### src/rtl/acc_stack_unit_if.sv
// Bus-side bundle of the stacked accumulator: command strobes and data bus in,
// accumulator value, flags and stack status out.
interface acc_stack_unit_if #(
    parameter int WIDTH = 16,
    parameter int DEPTH = 4
);
    localparam int CW = $clog2(DEPTH + 1);

    // Strobes are level commands sampled on every rising clk edge; there is no
    // back-pressure, so a command asserted for one cycle executes exactly once.
    logic             acc_write;
    logic             acc_lower_write;
    logic             acc_add;
    logic             acc_sub;
    logic             acc_shl;
    logic             acc_shr;
    logic             acc_push;
    logic             acc_pop;
    logic             err_clr;
    logic [WIDTH-1:0] bus;

    logic [WIDTH-1:0] aout;
    logic             flag_z;
    logic             flag_n;
    logic             flag_c;
    logic             flag_v;
    logic [CW-1:0]    stk_count;
    logic             stk_full;
    logic             stk_empty;
    logic             stk_err;

    modport master (
        output acc_write, acc_lower_write, acc_add, acc_sub, acc_shl, acc_shr,
               acc_push, acc_pop, err_clr, bus,
        input  aout, flag_z, flag_n, flag_c, flag_v,
               stk_count, stk_full, stk_empty, stk_err
    );

    modport slave (
        input  acc_write, acc_lower_write, acc_add, acc_sub, acc_shl, acc_shr,
               acc_push, acc_pop, err_clr, bus,
        output aout, flag_z, flag_n, flag_c, flag_v,
               stk_count, stk_full, stk_empty, stk_err
    );
endinterface

### src/rtl/acc_stack_unit.sv
// SAP accumulator with add/sub/shift, registered flags and a DEPTH-entry
// save/restore stack for subroutine and interrupt context.
module acc_stack_unit #(
    parameter int WIDTH = 16,
    parameter int LOW_W = 8,
    parameter int DEPTH = 4
) (
    input  logic           clk,
    input  logic           rst_n,
    acc_stack_unit_if.slave io
);
    localparam int CW = $clog2(DEPTH + 1);
    localparam int AW = (DEPTH > 1) ? $clog2(DEPTH) : 1;
    localparam logic [WIDTH-1:0] LOW_MASK = {WIDTH{1'b1}} >> (WIDTH - LOW_W);

    logic [WIDTH-1:0] aout_q, aout_d;
    logic             c_q, c_d;
    logic             v_q, v_d;
    logic [CW-1:0]    count_q;
    logic             err_q;

    logic [WIDTH-1:0] stack_mem [DEPTH];
    logic [WIDTH:0]   sum;
    logic [WIDTH:0]   diff;
    logic [CW-1:0]    count_m1;
    logic [AW-1:0]    wr_idx;
    logic [AW-1:0]    rd_idx;
    logic             full;
    logic             empty;
    logic             push_req, pop_req;
    logic             do_push, do_pop;
    logic             err_set;

    assign full     = (count_q == CW'(DEPTH));
    assign empty    = (count_q == '0);
    assign count_m1 = count_q - CW'(1);
    assign wr_idx   = count_q[AW-1:0];
    assign rd_idx   = count_m1[AW-1:0];

    // A simultaneous push and pop is a controller conflict: neither is honoured.
    assign push_req = io.acc_push & ~io.acc_pop;
    assign pop_req  = io.acc_pop & ~io.acc_push;
    assign do_push  = push_req & ~full;
    assign do_pop   = pop_req & ~empty;
    assign err_set  = (io.acc_push & io.acc_pop) | (push_req & full) | (pop_req & empty);

    assign sum  = {1'b0, aout_q} + {1'b0, io.bus};
    assign diff = {1'b0, aout_q} - {1'b0, io.bus};

    always_comb begin
        aout_d = aout_q;
        c_d    = c_q;
        v_d    = v_q;
        if (do_pop) begin
            aout_d = stack_mem[rd_idx];
        end else if (io.acc_write) begin
            aout_d = io.bus;
        end else if (io.acc_lower_write) begin
            aout_d = io.bus & LOW_MASK;
        end else if (io.acc_add) begin
            aout_d = sum[WIDTH-1:0];
            c_d    = sum[WIDTH];
            v_d    = (aout_q[WIDTH-1] == io.bus[WIDTH-1]) && (sum[WIDTH-1] != aout_q[WIDTH-1]);
        end else if (io.acc_sub) begin
            // Zero-extended subtraction leaves the borrow in the top bit.
            aout_d = diff[WIDTH-1:0];
            c_d    = diff[WIDTH];
            v_d    = (aout_q[WIDTH-1] != io.bus[WIDTH-1]) && (diff[WIDTH-1] != aout_q[WIDTH-1]);
        end else if (io.acc_shl) begin
            aout_d = {aout_q[WIDTH-2:0], 1'b0};
            c_d    = aout_q[WIDTH-1];
            v_d    = 1'b0;
        end else if (io.acc_shr) begin
            aout_d = {1'b0, aout_q[WIDTH-1:1]};
            c_d    = aout_q[0];
            v_d    = 1'b0;
        end
    end

    always_ff @(posedge clk or negedge rst_n) begin
        if (!rst_n) begin
            aout_q  <= '0;
            c_q     <= 1'b0;
            v_q     <= 1'b0;
            count_q <= '0;
            err_q   <= 1'b0;
        end else begin
            aout_q <= aout_d;
            c_q    <= c_d;
            v_q    <= v_d;
            if (do_push) begin
                count_q <= count_q + CW'(1);
            end else if (do_pop) begin
                count_q <= count_m1;
            end
            if (err_set) begin
                err_q <= 1'b1;
            end else if (io.err_clr) begin
                err_q <= 1'b0;
            end
        end
    end

    // Stack contents need no reset; the count alone defines what is valid.
    always_ff @(posedge clk) begin
        if (do_push) begin
            stack_mem[wr_idx] <= aout_q;
        end
    end

    assign io.aout      = aout_q;
    assign io.flag_z    = (aout_q == '0);
    assign io.flag_n    = aout_q[WIDTH-1];
    assign io.flag_c    = c_q;
    assign io.flag_v    = v_q;
    assign io.stk_count = count_q;
    assign io.stk_full  = full;
    assign io.stk_empty = empty;
    assign io.stk_err   = err_q;
endmodule

### src/flat_wrapper.sv
// flat-port wrapper written by rule: the top's interface ports become plain ports
module acc_stack_unit_flat 
#(
    parameter int WIDTH = 16,
    parameter int LOW_W = 8,
    parameter int DEPTH = 4
)
  (clk, rst_n, io_acc_write, io_acc_lower_write, io_acc_add, io_acc_sub, io_acc_shl, io_acc_shr, io_acc_push, io_acc_pop, io_err_clr, io_bus, io_aout, io_flag_z, io_flag_n, io_flag_c, io_flag_v, io_stk_count, io_stk_full, io_stk_empty, io_stk_err);
  acc_stack_unit_if #(.WIDTH(WIDTH), .DEPTH(DEPTH)) io_i ();
  input  logic clk;
  input  logic rst_n;
  input wire logic [$bits(io_i.acc_write)-1:0] io_acc_write;
  input wire logic [$bits(io_i.acc_lower_write)-1:0] io_acc_lower_write;
  input wire logic [$bits(io_i.acc_add)-1:0] io_acc_add;
  input wire logic [$bits(io_i.acc_sub)-1:0] io_acc_sub;
  input wire logic [$bits(io_i.acc_shl)-1:0] io_acc_shl;
  input wire logic [$bits(io_i.acc_shr)-1:0] io_acc_shr;
  input wire logic [$bits(io_i.acc_push)-1:0] io_acc_push;
  input wire logic [$bits(io_i.acc_pop)-1:0] io_acc_pop;
  input wire logic [$bits(io_i.err_clr)-1:0] io_err_clr;
  input wire logic [$bits(io_i.bus)-1:0] io_bus;
  output wire logic [$bits(io_i.aout)-1:0] io_aout;
  output wire logic [$bits(io_i.flag_z)-1:0] io_flag_z;
  output wire logic [$bits(io_i.flag_n)-1:0] io_flag_n;
  output wire logic [$bits(io_i.flag_c)-1:0] io_flag_c;
  output wire logic [$bits(io_i.flag_v)-1:0] io_flag_v;
  output wire logic [$bits(io_i.stk_count)-1:0] io_stk_count;
  output wire logic [$bits(io_i.stk_full)-1:0] io_stk_full;
  output wire logic [$bits(io_i.stk_empty)-1:0] io_stk_empty;
  output wire logic [$bits(io_i.stk_err)-1:0] io_stk_err;
  assign io_i.acc_write = io_acc_write;
  assign io_i.acc_lower_write = io_acc_lower_write;
  assign io_i.acc_add = io_acc_add;
  assign io_i.acc_sub = io_acc_sub;
  assign io_i.acc_shl = io_acc_shl;
  assign io_i.acc_shr = io_acc_shr;
  assign io_i.acc_push = io_acc_push;
  assign io_i.acc_pop = io_acc_pop;
  assign io_i.err_clr = io_err_clr;
  assign io_i.bus = io_bus;
  assign io_aout = io_i.aout;
  assign io_flag_z = io_i.flag_z;
  assign io_flag_n = io_i.flag_n;
  assign io_flag_c = io_i.flag_c;
  assign io_flag_v = io_i.flag_v;
  assign io_stk_count = io_i.stk_count;
  assign io_stk_full = io_i.stk_full;
  assign io_stk_empty = io_i.stk_empty;
  assign io_stk_err = io_i.stk_err;
  acc_stack_unit #(.WIDTH(WIDTH), .LOW_W(LOW_W), .DEPTH(DEPTH)) u_core (.clk(clk), .rst_n(rst_n), .io(io_i));
endmodule
### config.mk
export PLATFORM = ihp-sg13g2
export DESIGN_NAME = acc_stack_unit_flat
export DESIGN_NICKNAME = d
export VERILOG_FILES = /design/src/rtl/acc_stack_unit_if.sv /design/src/rtl/acc_stack_unit.sv /design/src/flat_wrapper.sv
export SDC_FILE = /design/constraint.sdc
export NUM_CORES = 1
export LEC_CHECK = 0
export ABC_AREA = 0
export BUFFER_PORTS_ARGS = -buffer_cell sg13g2_buf_4
export CAP_MARGIN = 40
export CORE_MARGIN = 20
export CORE_UTILIZATION = 41
export CTS_CLUSTER_DIAMETER = 60
export CTS_CLUSTER_SIZE = 8
export DETAILED_ROUTE_END_ITERATION = 6
export PLACE_DENSITY = 0.7
export SYNTH_ARGS = -nofsm -noshare
export SYNTH_HDL_FRONTEND = slang
export SYNTH_SLANG_ARGS = --single-unit
### constraint.sdc
create_clock -name clk -period 2.9 [get_ports clk]
set_input_delay 0.435 -clock clk [delete_from_list [all_inputs] [get_ports clk]]
set_output_delay 0.435 -clock clk [all_outputs]
set_load 0.05 [all_outputs]
### ihp-sg13g2_excerpts/config.mk
# Some lines of ihp-sg13g2/config.mk
# The design's config.mk overrides what is set with ?=.
export DONT_USE_CELLS += \
sg13g2_lgcp_1 \
sg13g2_sighold \
sg13g2_slgcp_1 \
sg13g2_dfrbp_2
export CORE_MARGIN ?= 17.5
export PLACE_DENSITY ?= 0.65
export MIN_ROUTING_LAYER    ?= Metal2
export MAX_ROUTING_LAYER    ?= Metal5
### ihp-sg13g2_excerpts/tech.lef
# Some lines of ihp-sg13g2/lef/sg13g2_tech.lef
LAYER Metal1
  TYPE ROUTING ;
  DIRECTION HORIZONTAL ;
  PITCH 0.42 ;
  WIDTH 0.16 ;
END Metal1
LAYER Metal2
  TYPE ROUTING ;
  DIRECTION VERTICAL ;
  PITCH 0.48 ;
  WIDTH 0.20 ;
END Metal2
LAYER Metal3
  TYPE ROUTING ;
  DIRECTION HORIZONTAL ;
  PITCH 0.42 ;
  WIDTH 0.20 ;
END Metal3
LAYER Metal4
  TYPE ROUTING ;
  DIRECTION VERTICAL ;
  PITCH 0.48 ;
  WIDTH 0.20 ;
END Metal4
LAYER Metal5
  TYPE ROUTING ;
  DIRECTION HORIZONTAL ;
  PITCH 0.42 ;
  WIDTH 0.20 ;
END Metal5
# Some lines of ihp-sg13g2/lef/sg13g2_stdcell.lef
SITE CoreSite
  CLASS CORE ;
  SIZE 0.48 BY 3.78 ;
END CoreSite
### ihp-sg13g2_excerpts/setRC.tcl
# Some lines of ihp-sg13g2/setRC.tcl
# Resistance in kohm and capacitance in pF, per um of wire. Final timing uses extracted values instead.
set_layer_rc -layer Metal2 -resistance 2.53519E-03 -capacitance 1.69121E-04
set_layer_rc -layer Metal3 -resistance 1.54329E-03 -capacitance 1.82832E-04
set_layer_rc -layer Metal4 -resistance 6.31424E-04 -capacitance 1.66454E-04
set_layer_rc -layer Metal5 -resistance 6.84051E-04 -capacitance 8.57431E-05
set_wire_rc -signal -resistance 2.07259E-03 -capacitance 1.73072E-04
set_wire_rc -clock -resistance 2.48603E-03 -capacitance 1.44812E-04
### ihp-sg13g2_excerpts/cells.lib
/* Parts of the Liberty data used for synthesis and timing (excerpt, values as in the source).
   Cells: for some kinds of gate, the type with the most total area after synthesis of run 1. It
   also covers part of the worst setup path after layout of run 1. Delay tables are given for some
   arcs of that path. Everything else is left out. */
/* ihp-sg13g2/lib/sg13g2_stdcell_typ_1p20V_25C.lib */
library (sg13g2_stdcell_typ_1p20V_25C) {
  delay_model : table_lookup;
  capacitive_load_unit (1,pf);
  leakage_power_unit : "1pW";
  time_unit : "1ns";
  voltage_unit : "1V";
  nom_temperature : 25;
  nom_voltage : 1.2;
  operating_conditions (sg13g2_stdcell_typ_1p20V_25C) {
    process : 1;
    temperature : 25;
    voltage : 1.2;
  }
  lu_table_template (TIMING_DELAY_7x7ds1) {
    variable_1 : input_net_transition;
    variable_2 : total_output_net_capacitance;
  }
  cell (sg13g2_dfrbpq_1) {
    area : 48.9888;
    cell_leakage_power : 510.516;
    pin (Q) {
      direction : "output";
      function : "IQ";
    }
    pin (CLK) {
      direction : "input";
      capacitance : 0.00276968;
    }
    pin (D) {
      direction : "input";
      capacitance : 0.00141962;
    }
    pin (RESET_B) {
      direction : "input";
      capacitance : 0.00508666;
    }
    ff (IQ,IQN) {
      clear : "RESET_B'";
      clocked_on : "CLK";
      next_state : "D";
    }
  }
  cell (sg13g2_mux2_1) {
    area : 18.144;
    cell_leakage_power : 246.339;
    pin (X) {
      direction : "output";
      function : "(!S*A0)+(S*A1)";
    }
    pin (A0) {
      direction : "input";
      capacitance : 0.00278055;
    }
    pin (A1) {
      direction : "input";
      capacitance : 0.00288461;
    }
    pin (S) {
      direction : "input";
      capacitance : 0.00505031;
    }
  }
  cell (sg13g2_nor4_2) {
    area : 21.7728;
    pin (Y) {
      direction : "output";
      function : "!(A+B+C+D)";
      timing () {
        related_pin : "B";
        timing_sense : negative_unate;
        timing_type : combinational;
        cell_fall (TIMING_DELAY_7x7ds1) {
          index_1 ("0.0186, 0.0966, 0.174, 0.3294, 0.6408, 1.263, 2.5074");
          index_2 ("0.001, 0.0468, 0.078, 0.1296, 0.216, 0.36, 0.6");
          values ( \
            "0.028477, 0.0832335, 0.11843, 0.176094, 0.272404, 0.431911, 0.697676", \
            "0.0602531, 0.130685, 0.167733, 0.226123, 0.322255, 0.481884, 0.747761", \
            "0.0791979, 0.167678, 0.210402, 0.273212, 0.371287, 0.531, 0.796715", \
            "0.105038, 0.224296, 0.277721, 0.353079, 0.462054, 0.627337, 0.894079", \
            "0.139301, 0.306882, 0.380003, 0.477887, 0.613132, 0.804053, 1.08736", \
            "0.180676, 0.422339, 0.525654, 0.660661, 0.842852, 1.08615, 1.4235", \
            "0.22512, 0.567489, 0.719899, 0.916902, 1.16986, 1.50646, 1.94619" \
          );
        }
      }
    }
    pin (A) {
      direction : "input";
      capacitance : 0.00575888;
    }
    pin (B) {
      direction : "input";
      capacitance : 0.00571716;
    }
    pin (C) {
      direction : "input";
      capacitance : 0.00567206;
    }
    pin (D) {
      direction : "input";
      capacitance : 0.00553397;
    }
  }
  cell (sg13g2_o21ai_1) {
    area : 9.072;
    cell_leakage_power : 126.64;
    pin (Y) {
      direction : "output";
      function : "!((A1+A2)*B1)";
      timing () {
        related_pin : "A2";
        timing_sense : negative_unate;
        timing_type : combinational;
        cell_fall (TIMING_DELAY_7x7ds1) {
          index_1 ("0.0186, 0.0966, 0.174, 0.3294, 0.6408, 1.263, 2.5074");
          index_2 ("0.001, 0.0234, 0.039, 0.0648, 0.108, 0.18, 0.3");
          values ( \
            "0.0393224, 0.133673, 0.19786, 0.304057, 0.481726, 0.777599, 1.27088", \
            "0.0625656, 0.168741, 0.233757, 0.340186, 0.518086, 0.81456, 1.30742", \
            "0.0752713, 0.197652, 0.26575, 0.373535, 0.551716, 0.848064, 1.34173", \
            "0.0903018, 0.244209, 0.320506, 0.435625, 0.617644, 0.914489, 1.40805", \
            "0.105905, 0.314431, 0.408094, 0.540585, 0.739224, 1.04678, 1.54334", \
            "0.119384, 0.412472, 0.536391, 0.703169, 0.938571, 1.28172, 1.80436", \
            "0.127418, 0.532428, 0.707497, 0.935265, 1.23622, 1.65535, 2.25106" \
          );
        }
      }
    }
    pin (A1) {
      direction : "input";
      capacitance : 0.00337155;
    }
    pin (A2) {
      direction : "input";
      capacitance : 0.0033406;
    }
    pin (B1) {
      direction : "input";
      capacitance : 0.00320963;
    }
  }
}
# Use of the excerpt's cells after synthesis of run 1
[synth_cells_by_type]
columns = ["cell", "n", "total_area_um2"]
rows = [
  ["dfrbpq_1", 86, 4213.0],
  ["mux2_1", 56, 1016.1],
  ["o21ai_1", 83, 753.0],
  ["nor4_2", 1, 21.8],
  ["types not in the excerpt (32)", 458, 4827.4],
  ["total", 684, 10831.3],
]

# Worst setup path after layout of run 1, arc by arc
# With extracted wires. A load is pins plus wire; the timer also models wire resistance, so a delay can differ from the table's value at that load.
[layout_launch]
path_kind = "register to register"
launch_clock_arrival_ns = 0.3035
[layout_path_arcs]
columns = ["cell", "pins", "edge_in_out", "wire_delay_in_ns", "input_slew_ns", "fanout", "output_load_pF", "cell_delay_ns"]
rows = [
  ["dfrbpq_1", "CLK to Q", "rise to fall", 0.0000, 0.0286, 7, 0.0311, 0.2306],
  ["or3_1", "A to X", "fall to fall", 0.0004, 0.1007, 1, 0.0039, 0.1707],
  ["a221oi_1", "A2 to Y", "fall to rise", 0.0000, 0.0365, 3, 0.0162, 0.2608],
  ["o21ai_1", "A2 to Y", "rise to fall", 0.0003, 0.2600, 1, 0.0042, 0.1035],
  ["a221oi_1", "B1 to Y", "fall to rise", 0.0000, 0.0649, 1, 0.0047, 0.1444],
  ["o21ai_1", "A1 to Y", "rise to fall", 0.0000, 0.1292, 3, 0.0249, 0.1951],
  ["a221oi_1", "B1 to Y", "fall to rise", 0.0007, 0.1637, 4, 0.0232, 0.3462],
  ["nor4_2", "B to Y", "rise to fall", 0.0004, 0.3428, 2, 0.0075, 0.1237],
  ["o21ai_1", "A1 to Y", "fall to rise", 0.0000, 0.0845, 3, 0.0161, 0.1990],
  ["mux2_2", "S to X", "rise to fall", 0.0001, 0.1889, 1, 0.0043, 0.2233],
  ["a22oi_1", "B2 to Y", "fall to rise", 0.0000, 0.0390, 1, 0.0039, 0.0733],
  ["nand2b_1", "B to Y", "rise to fall", 0.0000, 0.0800, 1, 0.0016, 0.0591],
]
[layout_path_end]
arrival_ns = 2.4353
required_ns = 3.0765
path_slack_ns = 0.6412

==> results of run 1 <==
## power groups by stage
stage	registers, µW	logic, µW	clock network (µW)
after global routing	2560	2310	1290
after CTS	2520	2130	1240
final	2520	2140	1220
after detailed placement	2540	2110	0
after floorplan	2600	1490	0
after global placement	2520	2100	0
## synth_stat cells
| master | number |
|---|---|
| a21o_1 | 13 |
| a21oi_1 | 48 |
| a221oi_1 | 25 |
| a22oi_1 | 18 |
| and2_1 | 9 |
| and3_1 | 5 |
| and4_1 | 1 |
| buf_1 | 41 |
| buf_16 | 1 |
| buf_2 | 18 |
| buf_4 | 6 |
| buf_8 | 1 |
| dfrbpq_1 | 86 |
| inv_1 | 21 |
| mux2_1 | 56 |
| mux2_2 | 1 |
| mux4_1 | 16 |
| nand2_1 | 68 |
| nand2b_1 | 18 |
| nand3_1 | 6 |
| nand3b_1 | 2 |
| nand4_1 | 6 |
| nor2_1 | 50 |
| nor2b_1 | 14 |
| nor3_1 | 14 |
| nor3_2 | 2 |
| nor4_1 | 7 |
| nor4_2 | 1 |
| o21ai_1 | 83 |
| or2_1 | 9 |
| or2_2 | 1 |
| or3_1 | 1 |
| or4_1 | 1 |
| tiehi | 1 |
| xnor2_1 | 20 |
| xor2_1 | 14 |
## final timing paths
check / start / to / slack [ps] / cells after the start
worst max-delay path: u_core.io.aout[5] / u_core.io.flag_v / 640 / 11
worst min-delay path: u_core.stack_mem[0][5] / u_core.stack_mem[0][5] / 280 / 2
worst max register to register: u_core.io.aout[5] / u_core.io.flag_v / 640 / 11
worst min register to register: u_core.stack_mem[0][5] / u_core.stack_mem[0][5] / 280 / 2
max in group asynchronous: rst_n / u_core.io.aout[7] / 2170 / 2
min in group asynchronous: rst_n / u_core.io.stk_count[2] / 370 / 1
## per-stage QoR
step | setup WS, ps | total power (µW) | util (%)
detailed placement | 448 | 4650 | 46.2
floorplan | 736 | 4100 | -
CTS | 699 | 5900 | 49.4
global route | 512 | 6160 | 49.4
global placement | 507 | 4620 | 46.2
finish | 641 | 5880 | 49.4
## critical path, stage by stage (launching register included)
cell and delay, ps:
dfrbpq_1 230, or3_1 170, a221oi_1 260, o21ai_1 100, a221oi_1 140, o21ai_1 200
a221oi_1 350, nor4_2 120, o21ai_1 200, mux2_2 220, a22oi_1 70, nand2b_1 60
## cell type report
type,count,area [µm²]
clock buffer,17,749
clock inverter,10,54.4
fill,1502,13000
inverter,21,114
multi-input combinational,509,5880
sequential,86,4210
tie,64,464
timing repair buffer,118,1240
## layer usage
layer | up-vias | global-route usage (%) | part of all wire [%]
Metal1 | 2724 | - | -
Metal2 | 2524 | 18.8 | 50
Metal3 | 168 | 12.2 | 45
Metal4 | 2 | 0 | 5.0
Metal5 | - | 0 | 0.017
## cell families after synthesis
| family | count (synthesis) | synth area share, % |
|---|---|---|
| and+or+nand+nor | 215 | 16.9 |
| xor gates and xnor gates | 34 | 4.56 |
| AOI/OAI and AO/OA | 187 | 17.6 |
| muxes | 73 | 15.2 |
| other | 1 | 0.0670 |
| buffers and inverters | 88 | 6.75 |
| DFF | 86 | 38.9 |
## sequential cells by signal (all words and copies together), names as in the netlist
name                 cells
u_core.stack_mem        64
u_core.io.flag_c         1
u_core.io.aout          16
u_core.io.stk_count      3
u_core.io.flag_v         1
u_core.io.stk_err        1
==> results by group, run 1 <==
Global route
  – Grt total ovfl: 0
  – GRT Util Overall: 7.57%
  – Largest net degree at the start of global routing: 17
  – Initial antenna violation count: 0
  – First-pass GRT wire length: 35.9 mm
  – Vias in the first global route: 5413

Clock tree
  – Sink Count: 86
  – CTS Buffer Depth: 2
  – Clock Latency Late Sink: 300 ps
  – CTS tree: built
  – Clock-pin slew on the worst setup and hold paths: 30 ps
  – CTS resizes: 0
  – Num CTS Buffers: 17
  – H-tree levels: 4
  – Setup Fix Bufs, Post-CTS: 0
  – CTS Hold Bufs: 0
  – Clock root buffer: buf_8

Routing
  – First-pass iteration count of the detailed router: 4
  – Avg WL per Cell: 28.1 µm
  – Drt initial violations: 372
  – DR WL Metal4: 1.15 mm
  – Metal2 Routed Length: 11.7 mm
  – Via density: 6.57
  – Routed vias: 5418
  – Detail Route Metal3 WL: 10.4 mm
  – Detailed Route WL: 23.2 mm
  – Post-DRT Antenna Nets: 0
  – DRC viols: 0

Cells and area
  – Post-Layout Cell Count: 825
  – Area Overhead vs Synth: 17.4%
  – Most frequent cells in the layout: dfrbpq_1 (86), o21ai_1 (83), nand2_1 (68)
  – Layout net count: 844
  – Post-route cell area: 12700 µm²
  – Share of cells above drive strength 1: 9.09%
  – Leading cell type in the layout, fill and taps excluded: dfrbpq_1
  – Antenna cell count: 0

Status
  – Failing checks: fanout limit
  – Outcome: finished, violations left

Power and ir drop
  – PwrDens: 463 nW/µm²
  – Worst vdd ir: 3.21 mV
  – Share of power burned in registers: 42.8%
  – Net switching power: 1760 µW
  – Leakage: 0.889 µW
  – Combinational power share: 36.4%
  – Clock share of power: 20.8%
  – Cell internal pwr: 4120 µW
  – Switching Fraction: 29.9%

Synthesis
  – Synthesized instance count: 684
  – #FFs+latches synth: 86
  – Unique masters post-synth: 36
  – Synth top area share: 38.9%
  – Area contributors post-synth: dfrbpq_1 (39%), mux2_1 (9.4%), o21ai_1 (7.0%), mux4_1 (5.6%), nand2_1 (4.6%)
  – Warnings from Yosys: 1
  – Largest area contributor in the netlist: dfrbpq_1
  – Post-Syn Area: 10800 µm²
  – Sequential area share after synthesis: 38.9%
  – Syn_area_per_cell: 15.8 µm²

Flow run
  – Max cap viols: 0

Timing
  – Final TNS setup: 0 ps
  – Final Skew: 14.9 ps
  – Worst Tran Pin Value: 475 ps
  – Slew HR: 81.1%
  – Max-fanout violation count: 1
  – Hold_ws: 283 ps
  – RSZ-0062 raised after global routing: false
  – Final Max Tran Viols: 0
  – Fin crit share: 77.9%
  – Minimum clock period: 2260 ps
  – Achievable frequency: 443 MHz
  – Final hold vios: 0
  – Setup Viol. Count Final: 0

Floorplanning
  – Die Y: 203 µm
  – Num rows: 42
  – N_taps: 0
  – I/O pin cnt: 53
  – Die area: 41000 µm²
  – Die X: 203 µm
  – Core area: 25800 µm²
  – Initial core utilization: 42.1%

Min path
  – Hold Path Class: reg2reg

Worst setup path
  – CP endpoint kind: flop
  – CP Max Fanout: 7
  – CP startpoint kind: flop
  – CP Data Arrival Time: 2440 ps
  – Crit path required time: 3080 ps
  – Crit path kind: reg2reg

Placed design
  – DP Area: 11900 µm²
  – RD Place Congestion: 0.521
  – I/O Buffers: 52
  – Final HPWL from detailed placement: 18.1 mm
  – Inst Count DP: 798
(Power assumes the default switching activity.)
==> run 2: changes to the inputs <==
- PLACE_DENSITY: 0.7 -> 0.72
- clock period: 2.9 -> 1.8 ns (I/O delays scaled with it)
==> run 2 against run 1 <==
Effect of this change: cell area is 6.8% higher; worst setup slack got worse by 820 ps; clock power is 66% higher; critical path depth up 3; the flow finishes with violations (fanout limit, setup timing); highest routed layer is now Metal4; maximum frequency up 14%; clock-buffer cell count is 5 higher; largest power group unchanged; clock skew fell by 3.9 ps; largest cell class unchanged.
==> results by group, run 2 (synthesis gave the netlist of run 1 again) <==
Status
  – Outcome: finished, violations left (unchanged)
  – Failing checks: fanout limit, setup timing (was fanout limit)

Cells and area
  – Final core utilization: 52.7% (was 49.4%)
  – Antenna cell count: 0 (unchanged)
  – Share of cells above drive strength 1: 12.8% (was 9.09%)
  – Leading cell type in the layout, fill and taps excluded: buf_1 (was dfrbpq_1)
  – Max reg flops: 64 (unchanged)
  – Layout net count: 939 (was 844)
  – Most flops, register: u_core.stack_mem (unchanged)
  – Most frequent cells in the layout: buf_1 (145), o21ai_1 (83), dfrbpq_1 (78) (was dfrbpq_1 (86), o21ai_1 (83), nand2_1 (68))
  – Area Overhead vs Synth: 25.3% (was 17.4%)

Clock tree
  – CTS tree: built (unchanged)
  – CTS Hold Bufs: 0 (unchanged)
  – H-tree levels: 4 (unchanged)
  – Clock Latency Late Sink: 300 ps (about the same)
  – Clock root buffer: buf_8 (unchanged)
  – Num CTS Buffers: 17 (unchanged)
  – Clock-pin slew on the worst setup and hold paths: 30 ps (about the same)
  – Sink Count: 86 (unchanged)
  – CTS Buffer Depth: 2 (unchanged)

Floorplanning
  – Initial core utilization: 42.1% (unchanged)
  – Die Y: 203 µm (unchanged)
  – Core area: 25800 µm² (unchanged)
  – I/O pin cnt: 53 (unchanged)
  – N_taps: 0 (unchanged)
  – Num rows: 42 (unchanged)
  – Die X: 203 µm (unchanged)
  – Die area: 41000 µm² (unchanged)

Power and ir drop
  – PwrDens: 723 nW/µm² (was 463 nW/µm²)
  – Worst vdd ir: 12.0 mV (was 3.21 mV)
  – Leakage: 0.844 µW (was 0.889 µW)

Global route
  – Initial antenna violation count: 0 (unchanged)
  – Largest net degree at the start of global routing: 17 (unchanged)
  – GRT Util Overall: 7.72% (was 7.57%)
  – Grt total ovfl: 0 (unchanged)
  – Vias in the first global route: 5682 (was 5413)
  – First-pass GRT wire length: 36.9 mm (was 35.9 mm)

Routing
  – DR WL Metal4: 1.09 mm (was 1.15 mm)
  – Metal2 Routed Length: 12.4 mm (was 11.7 mm)
  – Routed vias: 5671 (was 5418)
  – DRC viols: 0 (unchanged)
  – Via density: 6.13 (was 6.57)
  – Detailed Route WL: 24.0 mm (was 23.2 mm)
  – Top Metal Used: Metal4 (was Metal5)
  – Avg WL per Cell: 26.0 µm (was 28.1 µm)
  – Drt initial violations: 375 (was 372)
  – Detail Route Metal3 WL: 10.6 mm (was 10.4 mm)
  – First-pass iteration count of the detailed router: 5 (was 4)
  – Post-DRT Antenna Nets: 0 (unchanged)

Worst setup path
  – CP Max Fanout: 3 (was 7)
  – CP Data Arrival Time: 2160 ps (was 2440 ps)
  – CP endpoint kind: flop (unchanged)
  – Crit path kind: reg2reg (unchanged)
  – CP startpoint kind: flop (unchanged)
  – Crit path required time: 1970 ps (was 3080 ps)
  – R2R depth: 14 (was 11)

Timing
  – Final Skew: 11.0 ps (was 14.9 ps)
  – Minimum clock period: 1980 ps (was 2260 ps)
  – Fin crit share: 110% (was 77.9%)
  – Post-route setup slack: -181 ps (was 641 ps)
  – Slew HR: 84.7% (was 81.1%)
  – Achievable frequency: 505 MHz (was 443 MHz)
  – Final TNS setup: -781 ps (was 0 ps)
  – Final Max Tran Viols: 0 (unchanged)
  – RSZ-0062 raised after global routing: true (was false)
  – Setup Viol. Count Final: 8 (was 0)
  – Max-fanout violation count: 1 (unchanged)
  – Hold_ws: 171 ps (was 283 ps)
  – Final hold vios: 0 (unchanged)
  – Worst Tran Pin Value: 384 ps (was 475 ps)

Placed design
  – I/O Buffers: 52 (unchanged)
  – Final HPWL from detailed placement: 18.8 mm (was 18.1 mm)
  – RD Place Congestion: 0.515 (was 0.521)

Min path
  – Hold path depth: 3 (was 2)
  – Hold Path Class: in2reg (was reg2reg)

Flow run
  – Max cap viols: 0 (unchanged)
run 2: cell count changes in the layout (fill, tap and decap cells not counted), moves of 4 or more:
| cell | previous run | this run |
|---|---|---|
| a21oi_2 | 0 | 6 |
| buf_1 | 65 | 145 |
| nor2_2 | 0 | 4 |
| nor2_1 | 50 | 46 |
| buf_2 | 1 | 19 |
| dfrbpq_1 | 86 | 78 |
| a21oi_1 | 48 | 42 |
| dfrbpq_2 | 0 | 8 |
run 2: worst paths after layout:
path / from / end / slack [ps]
hold reg to reg: u_core.stack_mem[0][13] / u_core.stack_mem[0][13] / 290
setup / recovery: u_core.io.aout[5] / u_core.io.aout[15] / -180
setup reg to reg: u_core.io.aout[5] / u_core.io.aout[15] / -180
hold / removal: io_acc_push / u_core.io.stk_err / 170
min in group asynchronous: rst_n / u_core.io.aout[12] / 190
max in group asynchronous: rst_n / u_core.io.aout[4] / 1290
run 2: layout make-up:
type	instances	area [µm²]
fillers	1465	12200
multi-input cells	509	5960
flip-flops and latches	86	4230
repair buffers	213	1970
clock buffers	22	786
tie cells	64	464
inverters	21	114
clock inverters	10	54.4
run 2: power by group:
part	total (µW)	switching (µW)	internal, µW
registers	4050	324	3730
logic	3740	1980	1760
clock network	2020	642	1380
run 2: per-stage QoR:
stage	instance area, µm²	worst slack [ps]	total power (µW)	std cells
after floorplan	11300	-149	6640	747
after global placement	12600	-336	7620	883
after detailed placement	12600	-387	7680	883
after CTS	13500	-141	9770	921
after global routing	13600	-329	10300	925
final	13600	-181	9810	925
run 2: what timing repair did:
action,in CTS,in global routing
gates resized for setup,4,17
pin swaps,7,12
endpoints found under the setup margin,7,11
setup buffers,6,4
run 2: critical path: stages (launching register included):
cell and delay (ps):
dfrbpq_2 180, or3_1 150, a221oi_1 180, buf_2 130
o21ai_1 60, a221oi_1 160, o21ai_1 140, a221oi_1 180
buf_1 120, nor4_2 40, o21ai_1 150, buf_2 130
xnor2_1 70, mux2_1 120, a22oi_1 60
run 2: per-layer routing:
layer,global-route usage [%],up-vias
Metal5,0,-
Metal4,0.172,0
Metal1,-,2916
Metal3,12.4,168
Metal2,19.0,2587
==> run 3: changes to the inputs <==
- CORE_ASPECT_RATIO: not set -> 2
==> run 3 against run 2 <==
Effect of this change: the flow still finishes with violations (fanout limit, setup timing); via count rose by 6.0%; combinational power rose by 3%; highest routed layer is now Metal5; global-route usage rose by 0.52 points; clock skew fell by 4.5 ps; cell area rose by 1.2%; largest cell class unchanged; register-to-register slack improved by 40 ps; critical endpoint is now u_core.io.aout[14]; first-iteration DRC count rose by 13%; core utilization rose by 0.11 points; sequential share of layout area fell by 0.37 points; power rose by 1.0%; critical path type unchanged; non-clock buffer count rose by 16.
==> results by group, run 3 (synthesis gave the netlist of run 1 again) <==
Worst setup path
  – CP endpoint kind: flop (unchanged)
  – CP Max Fanout: 6 (was 3)
  – Launch point of the worst path: u_core.io.aout[1] (was u_core.io.aout[5])
  – CP max-delay cell: dfrbpq_2 (unchanged)
  – Top delay family on crit path: simple AND/OR/NAND/NOR gates (was compound AO/OA/AOI/OAI gates)
  – Crit path cell chain: buf_8 > buf_1 > nor2b_2 > a21oi_1 > o21ai_1 > a21o_1 > buf_8 > a221oi_1 > nor4_1 > and2_1 > buf_1 > xor2_1 > a21oi_1 > nand4_1 > nand4_1 (was or3_1 > a221oi_1 > buf_2 > o21ai_1 > a221oi_1 > o21ai_1 > a221oi_1 > buf_1 > nor4_2 > o21ai_1 > buf_2 > xnor2_1 > mux2_1 > a22oi_1)
  – Reg2reg start: u_core.io.aout[1] (was u_core.io.aout[5])
  – Crit path kind: reg2reg (unchanged)
  – Crit path buffers/inverters: 4 (was 3)
  – Crit path required time: 1970 ps (about the same)
  – CP Data Arrival Time: 2110 ps (was 2160 ps)
  – Crit-path max cell delay: 210 ps (was 180 ps)
  – CP startpoint kind: flop (unchanged)

Routing
  – DRC viols: 0 (unchanged)
  – Routed vias: 6012 (was 5671)
  – Via density: 6.40 (was 6.13)
  – Post-DRT Antenna Nets: 0 (unchanged)
  – Avg WL per Cell: 26.7 µm (was 26.0 µm)
  – Detailed Route WL: 25.1 mm (was 24.0 mm)
  – First-pass iteration count of the detailed router: 5 (unchanged)
  – Drt initial violations: 422 (was 375)

Timing
  – Hold_ws: 170 ps (was 171 ps)
  – Final Max Tran Viols: 0 (unchanged)
  – Setup Viol. Count Final: 12 (was 8)
  – Minimum clock period: 1940 ps (was 1980 ps)
  – Fin crit share: 108% (was 110%)
  – Final hold vios: 0 (unchanged)
  – Final Skew: 6.50 ps (was 11.0 ps)
  – Slew HR: 88.1% (was 84.7%)
  – Max-fanout violation count: 1 (unchanged)
  – Worst Tran Pin Value: 297 ps (was 384 ps)
  – Achievable frequency: 515 MHz (was 505 MHz)
  – RSZ-0062 raised after global routing: true (unchanged)
  – Post-route setup slack: -143 ps (was -181 ps)

Clock tree
  – CTS Hold Bufs: 0 (unchanged)
  – H-tree levels: 4 (unchanged)
  – Clock root buffer: buf_8 (unchanged)
  – Clock-pin slew on the worst setup and hold paths: 30 ps (about the same)
  – CTS tree: built (unchanged)
  – Clock Latency Late Sink: 300 ps (about the same)
  – Sink Count: 86 (unchanged)
  – Num CTS Buffers: 17 (unchanged)
  – CTS Buffer Depth: 2 (unchanged)

Status
  – Failing checks: fanout limit, setup timing (unchanged)
  – Outcome: finished, violations left (unchanged)

Placed design
  – I/O Buffers: 52 (unchanged)
  – RD Place Congestion: 0.499 (was 0.515)
  – Inst Count DP: 896 (was 883)
  – Dpl ws: -299 ps (was -387 ps)
  – Final HPWL from detailed placement: 19.9 mm (was 18.8 mm)

Cells and area
  – Post-Layout Cell Count: 940 (was 925)
  – Share of cells above drive strength 1: 13.0% (was 12.8%)
  – Fillcell total: 1498 (was 1465)
  – Max reg flops: 64 (unchanged)
  – Leading cell type in the layout, fill and taps excluded: buf_1 (unchanged)
  – Most frequent cells in the layout: buf_1 (151), o21ai_1 (83), dfrbpq_1 (78) (was buf_1 (145), o21ai_1 (83), dfrbpq_1 (78))
  – Antenna cell count: 0 (unchanged)
  – Most flops, register: u_core.stack_mem (unchanged)
  – Layout net count: 955 (was 939)
  – Area Overhead vs Synth: 26.9% (was 25.3%)

Power and ir drop
  – Leakage: 0.848 µW (was 0.844 µW)
  – PwrDens: 721 nW/µm² (was 723 nW/µm²)
  – Design Power: 9910 µW (was 9810 µW)
  – Worst vdd ir: 4.85 mV (was 12.0 mV)

Floorplanning
  – Initial core utilization: 41.6% (was 42.1%)
  – Die X: 155 µm (was 203 µm)
  – Die Y: 270 µm (was 203 µm)
  – N_taps: 0 (unchanged)
  – Num rows: 60 (was 42)
  – Die area: 41800 µm² (was 41000 µm²)
  – I/O pin cnt: 53 (unchanged)
  – Core area: 26000 µm² (was 25800 µm²)

Min path
  – Hold Path Class: in2reg (unchanged)
  – Worst hold start: io_acc_push (unchanged)

Flow run
  – Max cap viols: 0 (unchanged)

Global route
  – GRT Util Overall: 8.24% (was 7.72%)
  – Vias in the first global route: 5710 (was 5682)
  – First-pass GRT wire length: 38.3 mm (was 36.9 mm)
  – Largest net degree at the start of global routing: 17 (unchanged)
  – Initial antenna violation count: 0 (unchanged)
  – Grt total ovfl: 0 (unchanged)
==> run 3: where the power goes <==
part	switching, µW	internal [µW]
Clock	646	1370
Combinational	2000	1840
Sequential	326	3730
Total	2980	6930
==> run 3: worst paths after layout <==
check | slack [ps] | end | cells after the start
max | -140 | u_core.io.aout[14] | 15
min | 170 | u_core.io.stk_err | 3
max reg2reg | -140 | u_core.io.aout[14] | 15
min reg2reg | 280 | u_core.stack_mem[0][12] | 2
max in group asynchronous | 1250 | u_core.io.stk_count[0] | 2
min in group asynchronous | 210 | u_core.io.flag_c | 1
==> run 3: routing by layer <==
layer	track usage [%]	wire length (µm)	vias up
Metal1	-	-	2938
Metal2	22.8	13300	2741
Metal3	10.6	9140	324
Metal4	1.15	2580	9
Metal5	0	33	-
==> run 3: per-stage QoR <==
step	area, µm²	utilization [%]	TNS [ps]
3_3_place_gp	12700	48.8	-2310
6_report	13700	52.8	-1020
4_1_cts	13600	52.4	-602
5_1_grt	13700	52.8	-2800
3_5_place_dp	12700	48.8	-2350
2_1_floorplan	11300	-	-335
==> run 3: worst reg2reg max path, delay by kind of cell (launching register included) <==
kind	cells	stage delay [ps]
compound gates	5	540
simple gates	5	650
flops	1	210
buf+inv	4	330
xor+xnor	1	90
==> run 3: what timing repair did <==
item                       4_1_cts  5_1_grt
setup buffers                    5        9
pin swaps                       17       30
hold endpoints to repair         0        0
resized for setup               10        9
setup endpoints to repair        9       12
==> run 3: layout make-up <==
type / instances / area, µm² / area share [%]
clock buffers: 21 / 778 / 5.66
clock inverters: 10 / 54.4 / 0.396
inverters: 21 / 114 / 0.832
multi-input cells: 509 / 5940 / 43.2
flip-flops and latches: 86 / 4230 / 30.8
tie cells: 64 / 464 / 3.38
repair buffers: 229 / 2160 / 15.7
